File: src/rtl/mem_ctrl_pkg.sv
// rtl/mem_ctrl_pkg.sv - shared types and helpers for the memory controller
// Purpose: channel state encoding and index-width helper used by mem_controller and rr_pick.
// Ports: none (package).
package mem_ctrl_pkg;

    typedef enum logic [1:0] {
        IDLE       = 2'd0,
        READ_WAIT  = 2'd1,
        WRITE_WAIT = 2'd2,
        RELAYING   = 2'd3
    } ch_state_e;

    // Width of an index into n items; never zero so a single consumer still gets a 1-bit index.
    function automatic int idx_bits(input int n);
        return (n > 1) ? $clog2(n) : 1;
    endfunction

endpackage

File: src/rtl/rr_pick.sv
// rtl/rr_pick.sv - round-robin first-set-bit finder
// Purpose: combinationally return the first set bit of mask, searching upward from start with wrap.
// Ports:
//   mask  in  [N]   request mask
//   start in  [IW]  index searched first
//   found out 1     some bit of mask is set
//   idx   out [IW]  index of the first set bit at or after start (wrapping)
module rr_pick #(
    parameter int N  = 4,
    parameter int IW = (N > 1) ? $clog2(N) : 1
) (
    input  logic [N-1:0]  mask,
    input  logic [IW-1:0] start,
    output logic          found,
    output logic [IW-1:0] idx
);

    int            pos;
    logic [IW-1:0] pos_i;

    // Walk from the farthest candidate back to start so the nearest hit is written last.
    always_comb begin
        found = 1'b0;
        idx   = '0;
        pos   = 0;
        pos_i = '0;
        for (int k = N - 1; k >= 0; k--) begin
            pos   = (int'(start) + k) % N;
            pos_i = pos[IW-1:0];
            if (mask[pos_i]) begin
                found = 1'b1;
                idx   = pos_i;
            end
        end
    end

endmodule

File: src/rtl/mem_controller.sv
// rtl/mem_controller.sv - multi-channel round-robin memory request controller
// Purpose: arbitrates NUM_CONSUMERS read/write requesters onto NUM_CHANNELS memory channels.
// Ports:
//   clk, reset_n                      clock, asynchronous active-low reset
//   consumer_read_valid/address       per-consumer read request
//   consumer_read_ready/data          per-consumer read acknowledge and returned data
//   consumer_write_valid/address/data per-consumer write request
//   consumer_write_ready              per-consumer write acknowledge
//   mem_read_valid/address, mem_read_ready/data             per-channel memory read port
//   mem_write_valid/address/data, mem_write_ready           per-channel memory write port
//   channel_busy                      channel not in IDLE
module mem_controller
    import mem_ctrl_pkg::*;
#(
    parameter int ADDR_BITS     = 8,
    parameter int DATA_BITS     = 8,
    parameter int NUM_CONSUMERS = 4,
    parameter int NUM_CHANNELS  = 1,
    parameter int WRITE_ENABLE  = 1
) (
    input  logic                                     clk,
    input  logic                                     reset_n,
    input  logic [NUM_CONSUMERS-1:0]                 consumer_read_valid,
    input  logic [NUM_CONSUMERS-1:0][ADDR_BITS-1:0]  consumer_read_address,
    output logic [NUM_CONSUMERS-1:0]                 consumer_read_ready,
    output logic [NUM_CONSUMERS-1:0][DATA_BITS-1:0]  consumer_read_data,
    input  logic [NUM_CONSUMERS-1:0]                 consumer_write_valid,
    input  logic [NUM_CONSUMERS-1:0][ADDR_BITS-1:0]  consumer_write_address,
    input  logic [NUM_CONSUMERS-1:0][DATA_BITS-1:0]  consumer_write_data,
    output logic [NUM_CONSUMERS-1:0]                 consumer_write_ready,
    output logic [NUM_CHANNELS-1:0]                  mem_read_valid,
    output logic [NUM_CHANNELS-1:0][ADDR_BITS-1:0]   mem_read_address,
    input  logic [NUM_CHANNELS-1:0]                  mem_read_ready,
    input  logic [NUM_CHANNELS-1:0][DATA_BITS-1:0]   mem_read_data,
    output logic [NUM_CHANNELS-1:0]                  mem_write_valid,
    output logic [NUM_CHANNELS-1:0][ADDR_BITS-1:0]   mem_write_address,
    output logic [NUM_CHANNELS-1:0][DATA_BITS-1:0]   mem_write_data,
    input  logic [NUM_CHANNELS-1:0]                  mem_write_ready,
    output logic [NUM_CHANNELS-1:0]                  channel_busy
);

    localparam int CW = idx_bits(NUM_CONSUMERS);
    localparam bit WE = (WRITE_ENABLE != 0);

    logic [NUM_CONSUMERS-1:0]          req;
    logic [NUM_CONSUMERS-1:0]          held;
    logic [NUM_CONSUMERS-1:0]          rd_ready_c;
    logic [NUM_CONSUMERS-1:0]          wr_ready_c;
    ch_state_e [NUM_CHANNELS-1:0]      ch_state;
    logic [NUM_CHANNELS-1:0][CW-1:0]   ch_cur;
    logic [NUM_CHANNELS-1:0]           ch_is_write;
    logic [NUM_CHANNELS-1:0]           grant_valid;
    logic [NUM_CHANNELS-1:0][CW-1:0]   grant_idx;
    logic [CW-1:0]                     rr_ptr;
    logic [CW-1:0]                     rr_ptr_next;
    logic [CW-1:0]                     hi_idx;
    logic                              any_grant;

    // Write requests never compete in a read-only build.
    assign req = consumer_read_valid | (WE ? consumer_write_valid : '0);

    // Consumers already owned by a busy channel are not eligible.
    always_comb begin
        held = '0;
        for (int ch = 0; ch < NUM_CHANNELS; ch++) begin
            if (ch_state[ch] != IDLE) held[ch_cur[ch]] = 1'b1;
        end
    end

    for (genvar ch = 0; ch < NUM_CHANNELS; ch++) begin : g_ch
        logic [NUM_CONSUMERS-1:0] mask_in;
        logic [NUM_CONSUMERS-1:0] mask_out;
        logic [NUM_CONSUMERS-1:0] onehot;
        logic                     found;
        logic [CW-1:0]            idx;
        logic                     grant;
        ch_state_e                state_q;
        ch_state_e                state_d;
        logic [CW-1:0]            cur_q;
        logic                     is_write_q;
        logic                     rd_valid_q;
        logic [ADDR_BITS-1:0]     rd_addr_q;
        logic                     wr_valid_q;
        logic [ADDR_BITS-1:0]     wr_addr_q;
        logic [DATA_BITS-1:0]     wr_data_q;

        // Lower-indexed channels pick first; each passes on the mask minus its own grant.
        if (ch == 0) begin : g_first
            assign mask_in = req & ~held;
        end else begin : g_next
            assign mask_in = g_ch[ch-1].mask_out;
        end

        rr_pick #(.N(NUM_CONSUMERS), .IW(CW)) u_pick (
            .mask  (mask_in),
            .start (rr_ptr),
            .found (found),
            .idx   (idx)
        );

        always_comb begin
            onehot      = '0;
            onehot[idx] = 1'b1;
        end

        assign grant    = (state_q == IDLE) && found;
        assign mask_out = grant ? (mask_in & ~onehot) : mask_in;

        always_ff @(posedge clk or negedge reset_n) begin
            if (!reset_n) state_q <= IDLE;
            else          state_q <= state_d;
        end

        always_comb begin
            state_d = state_q;
            unique case (state_q)
                IDLE:       if (grant) state_d = consumer_read_valid[idx] ? READ_WAIT : WRITE_WAIT;
                READ_WAIT:  if (mem_read_ready[ch]) state_d = RELAYING;
                WRITE_WAIT: if (mem_write_ready[ch]) state_d = RELAYING;
                RELAYING: begin
                    if (!(is_write_q ? consumer_write_valid[cur_q] : consumer_read_valid[cur_q]))
                        state_d = IDLE;
                end
                default:    state_d = IDLE;
            endcase
        end

        always_ff @(posedge clk or negedge reset_n) begin
            if (!reset_n) begin
                cur_q      <= '0;
                is_write_q <= 1'b0;
                rd_valid_q <= 1'b0;
                rd_addr_q  <= '0;
                wr_valid_q <= 1'b0;
                wr_addr_q  <= '0;
                wr_data_q  <= '0;
            end else begin
                unique case (state_q)
                    IDLE: begin
                        if (grant) begin
                            cur_q <= idx;
                            // Read wins when a consumer raises both requests together.
                            if (consumer_read_valid[idx]) begin
                                is_write_q <= 1'b0;
                                rd_valid_q <= 1'b1;
                                rd_addr_q  <= consumer_read_address[idx];
                            end else begin
                                is_write_q <= 1'b1;
                                wr_valid_q <= 1'b1;
                                wr_addr_q  <= consumer_write_address[idx];
                                wr_data_q  <= consumer_write_data[idx];
                            end
                        end
                    end
                    READ_WAIT:  if (mem_read_ready[ch]) rd_valid_q <= 1'b0;
                    WRITE_WAIT: if (mem_write_ready[ch]) wr_valid_q <= 1'b0;
                    default: ;
                endcase
            end
        end

        assign ch_state[ch]          = state_q;
        assign ch_cur[ch]            = cur_q;
        assign ch_is_write[ch]       = is_write_q;
        assign grant_valid[ch]       = grant;
        assign grant_idx[ch]         = idx;
        assign channel_busy[ch]      = (state_q != IDLE);
        assign mem_read_valid[ch]    = rd_valid_q;
        assign mem_read_address[ch]  = rd_addr_q;
        assign mem_write_valid[ch]   = WE ? wr_valid_q : 1'b0;
        assign mem_write_address[ch] = WE ? wr_addr_q : '0;
        assign mem_write_data[ch]    = WE ? wr_data_q : '0;
    end

    // Consumer acknowledges are a decode of which channel is relaying for whom.
    always_comb begin
        rd_ready_c = '0;
        wr_ready_c = '0;
        for (int ch = 0; ch < NUM_CHANNELS; ch++) begin
            if (ch_state[ch] == RELAYING) begin
                if (ch_is_write[ch]) wr_ready_c[ch_cur[ch]] = 1'b1;
                else                 rd_ready_c[ch_cur[ch]] = 1'b1;
            end
        end
    end

    assign consumer_read_ready  = rd_ready_c;
    assign consumer_write_ready = WE ? wr_ready_c : '0;

    // Returned data is captured only when a read completes, otherwise it holds.
    always_ff @(posedge clk or negedge reset_n) begin
        if (!reset_n) begin
            consumer_read_data <= '0;
        end else begin
            for (int ch = 0; ch < NUM_CHANNELS; ch++) begin
                if (ch_state[ch] == READ_WAIT && mem_read_ready[ch])
                    consumer_read_data[ch_cur[ch]] <= mem_read_data[ch];
            end
        end
    end

    // Pointer moves just past the numerically highest consumer granted this cycle.
    always_comb begin
        any_grant = 1'b0;
        hi_idx    = '0;
        for (int ch = 0; ch < NUM_CHANNELS; ch++) begin
            if (grant_valid[ch]) begin
                any_grant = 1'b1;
                if (grant_idx[ch] >= hi_idx) hi_idx = grant_idx[ch];
            end
        end
        rr_ptr_next = (int'(hi_idx) == NUM_CONSUMERS - 1) ? '0 : hi_idx + 1'b1;
    end

    always_ff @(posedge clk or negedge reset_n) begin
        if (!reset_n)       rr_ptr <= '0;
        else if (any_grant) rr_ptr <= rr_ptr_next;
    end

endmodule

File: config.mk
export PLATFORM = asap7
export DESIGN_NAME = mem_controller
export DESIGN_NICKNAME = d
export VERILOG_FILES = /design/src/rtl/mem_ctrl_pkg.sv /design/src/rtl/rr_pick.sv /design/src/rtl/mem_controller.sv
export SDC_FILE = /design/constraint.sdc
export NUM_CORES = 1
export LEC_CHECK = 0
export BUFFER_PORTS_ARGS = -buffer_cell BUFx2_ASAP7_75t_R
export CAP_MARGIN = 15
export CORE_MARGIN = 0.5
export CORE_UTILIZATION = 47
export CORNER = TC
export CTS_BUF_LIST = BUFx16f_ASAP7_75t_R
export DETAILED_ROUTE_END_ITERATION = 8
export GPL_TIMING_DRIVEN = 0
export PLACE_DENSITY = 0.79
export RECOVER_POWER = 50
export SYNTH_ARGS = -nofsm -noshare
export SYNTH_HDL_FRONTEND = slang
export SYNTH_SLANG_ARGS = --single-unit
File: constraint.sdc
# times in ps, capacitances in fF
create_clock -name clk -period 401 [get_ports clk]
set_input_delay 80.2 -clock clk [delete_from_list [all_inputs] [get_ports clk]]
set_output_delay 80.2 -clock clk [all_outputs]
set_load 5 [all_outputs]
==> metrics.txt <==
sequential area share after synthesis 37.57%; Final Wtd Congestion 0.5905; CTS sink count 65; Storage cell area 24.64 um2; critical setup path kind reg2reg; Clock Path Buffers 2; fin. max-slew vios 0; via/cell ratio 7.006; Num CTS Buffers 9; worst reg2reg path startpoint ch_state[1]$_DFFE_PN0P_; ys async rst share 100.0%; synth unique cells 30; crit path max fanout 6; Cell Area, Synth 65.58 um2; final hold slack 36.60 ps; critical path arrival 424 ps; YS warnings 1; post-route insts no fill 863; FF-to-FF End mem_write_address[5]$_DFFE_PN0P_; crit path time final 396.8 ps; Crit path required time 428 ps; pin count of the biggest net entering global routing 66; CTS clk-pin slew, worst paths 10 ps; Pwr Total 1.892 mW; worst-margin pin slew 128.0 ps; final setup fails 0; H-tree levels 3; flop-to-flop setup slack 4 ps; # diodes 0; top_reg_cell synth DFFASRHQNx1; Clock Skew 3.527 ps; #FFs+latches synth 65; Max Fclk 2.520 GHz; cts hold-fix bufs 0; Row Count 43; Pleak 65.43 nW; share of cells above drive strength 1 45.82%; mean post-synth cell area 0.1312 um2; placed cells 832; Starting Density 47.98%; PortBufs 182; clock latency on the worst-skew pair 47 ps; fin nets 889; max_cap viols 0; final core utilization 65.32%; Finished Cell Area 89.27 um2; Remaining Overflow, GRT 0; DRT iter0 DRCs 155; status complete, no violations; first-pass GRT wire length 2.616 mm; die extent in y 12.81 um; final wirelength 1.686 mm; Tot GR Track Use 12.42%; Chip Width 12.81 um; vias in the first global route 5617; Hold Crit Class in2async; CP Launch Type flop; detailed-route DRC error count 0; Root Driver BUFx16f; area of the multi-input gates 34.55 um2; CTS tree done; Routed Antenna Nets 0; Mapped Cells 500; Detail Placement HPWL 1.296 mm; peak supply drop 5571 uV; core footprint 136.7 um2; WL per Instance 1.954 um; Area Growth Syn to Fin 36.13%; unrepaired setup endpoints after global routing no; vias 6046; first drt pass iteration count 4; DP Area 84.16 um2; Max-slew headroom 59.99%; PwrDens 21190 mW/mm2; crit share post-route 98.96%; Fin. Hold Viols 0; # fillers 713; cells on worst reg2reg path 12; Ports 183; Die Footprint 164.1 um2; Crit. End Element flop
registers in the layout (all words and copies together) (netlist names):
signal              count
mem_read_valid          1
ch_is_write             1
ch_cur                  2
mem_write_valid         1
mem_write_address       8
mem_write_data          8
rr_ptr                  2
ch_state                2
consumer_read_data     32
mem_read_address        8
logic make-up after synthesis:
logic type / Yosys count / synth area share (%)
DFF: 65 / 37.57
buffers and inverters: 114 / 10.23
AOI/OAI and AO/OA: 182 / 32.70
other: 1 / 0.06670
xor gates and xnor gates: 1 / 0.2446
and+or+nand+nor: 137 / 19.19
through the flow:
stage	setup slack, ps	TNS, ps
floorplan	5.994	0
global placement	-32.15	-630.6
detailed placement	-37.14	-731.0
CTS	2.358	0
global route	0.07791	0
finish	4.163	0
cells in the final DEF (no fill, tap or decap), drive strengths merged:
master	instances
AND2	4
AND3	55
AND4	3
AO21	39
AO221	42
AO31	8
AO32	1
AOI21	6
AOI22	2
AOI221	1
BUF	250
DFFASRHQN	65
INV	76
NAND2	26
NAND3	2
NOR2	22
OA21	72
OA211	6
OA31	1
OAI21	4
OR2	4
OR3	2
OR4	20
TIEHI	65
XOR2	1
worst max-delay path by stage:
| stage | from | end | slack, ps | cells past startpoint |
|---|---|---|---|---|
| after detailed placement | ch_cur[0]$_DFFE_PN0P_ | mem_write_address[5]$_DFFE_PN0P_ | -37 | 10 |
| after global placement | ch_cur[0]$_DFFE_PN0P_ | mem_write_address[7]$_DFFE_PN0P_ | -32 | 10 |
| after CTS | ch_state[1]$_DFFE_PN0P_ | mem_write_data[7]$_DFFE_PN0P_ | 2 | 12 |
| final | ch_state[1]$_DFFE_PN0P_ | mem_write_address[5]$_DFFE_PN0P_ | 4 | 12 |
| after floorplan | ch_state[1]$_DFFE_PN0P_ | mem_write_address[0]$_DFFE_PN0P_ | 6 | 11 |
| after global routing | ch_state[1]$_DFFE_PN0P_ | mem_write_address[0]$_DFFE_PN0P_ | 0.08 | 11 |
layout make-up:
cell class	instances	area share, %
repair buffers	197	16.28
inverters	70	3.511
tie cells	65	3.185
clock inverters	6	0.3756
flip-flops and latches	65	27.60
multi-input cells	321	38.71
well taps	86	2.809
plain buffers	44	4.295
clock buffers	9	3.234
routing by layer:
metal  track usage (%)  wire (um)
M2               26.33        557
M3               24.92        815
M4               5.333        236
M5               4.373         76
M6                   0          0
M7                   0          0
Yosys cell counts, types with 2 or more instances:
library cell / n / area, um2
AND2x2: 3 / 0.2624
AND3x1: 55 / 4.811
AND4x1: 3 / 0.3062
AO21x1: 39 / 3.412
AO221x1: 42 / 6.124
AO31x2: 8 / 1.866
AOI21x1: 6 / 0.6998
AOI22x1: 2 / 0.2916
BUFx2: 35 / 2.552
BUFx3: 4 / 0.3499
BUFx6f: 4 / 0.5832
DFFASRHQNx1: 65 / 24.64
INVx1: 69 / 3.018
NAND2x1: 26 / 2.274
NOR2x1: 22 / 1.925
OA211x2: 6 / 0.6998
OA21x2: 72 / 7.348
OAI21x1: 4 / 0.4666
OR2x2: 4 / 0.3499
OR3x1: 2 / 0.1750
OR4x1: 20 / 2.041
report_power, final:
part	total, mW	internal (mW)	leakage, nW	switching (mW)
Combinational	1.25	0.578	48.6	0.676
Clock	0.240	0.157	4.89	0.0836
Sequential	0.398	0.340	12.0	0.0573
Total	1.89	1.08	65.4	0.817
what timing repair did:
item,in CTS,in global routing
gates cloned,1,2
gates resized for setup,5,10
setup buffers,4,7
setup endpoints to repair,22,26
pin swaps,4,6
hold endpoints to repair,0,0
worst max-delay path, stage by stage (launching register included):
cell         delay (ps)
DFFASRHQNx1          57
BUFx6f               22
AND2x4               25
INVx4                10
AO32x1               35
AO221x1              36
BUFx6f               19
OA21x2               23
OR4x1                45
BUFx6f               25
AOI21x1              25
BUFx3                31
OA21x2               22
Power figures use the tool's default switching activity.
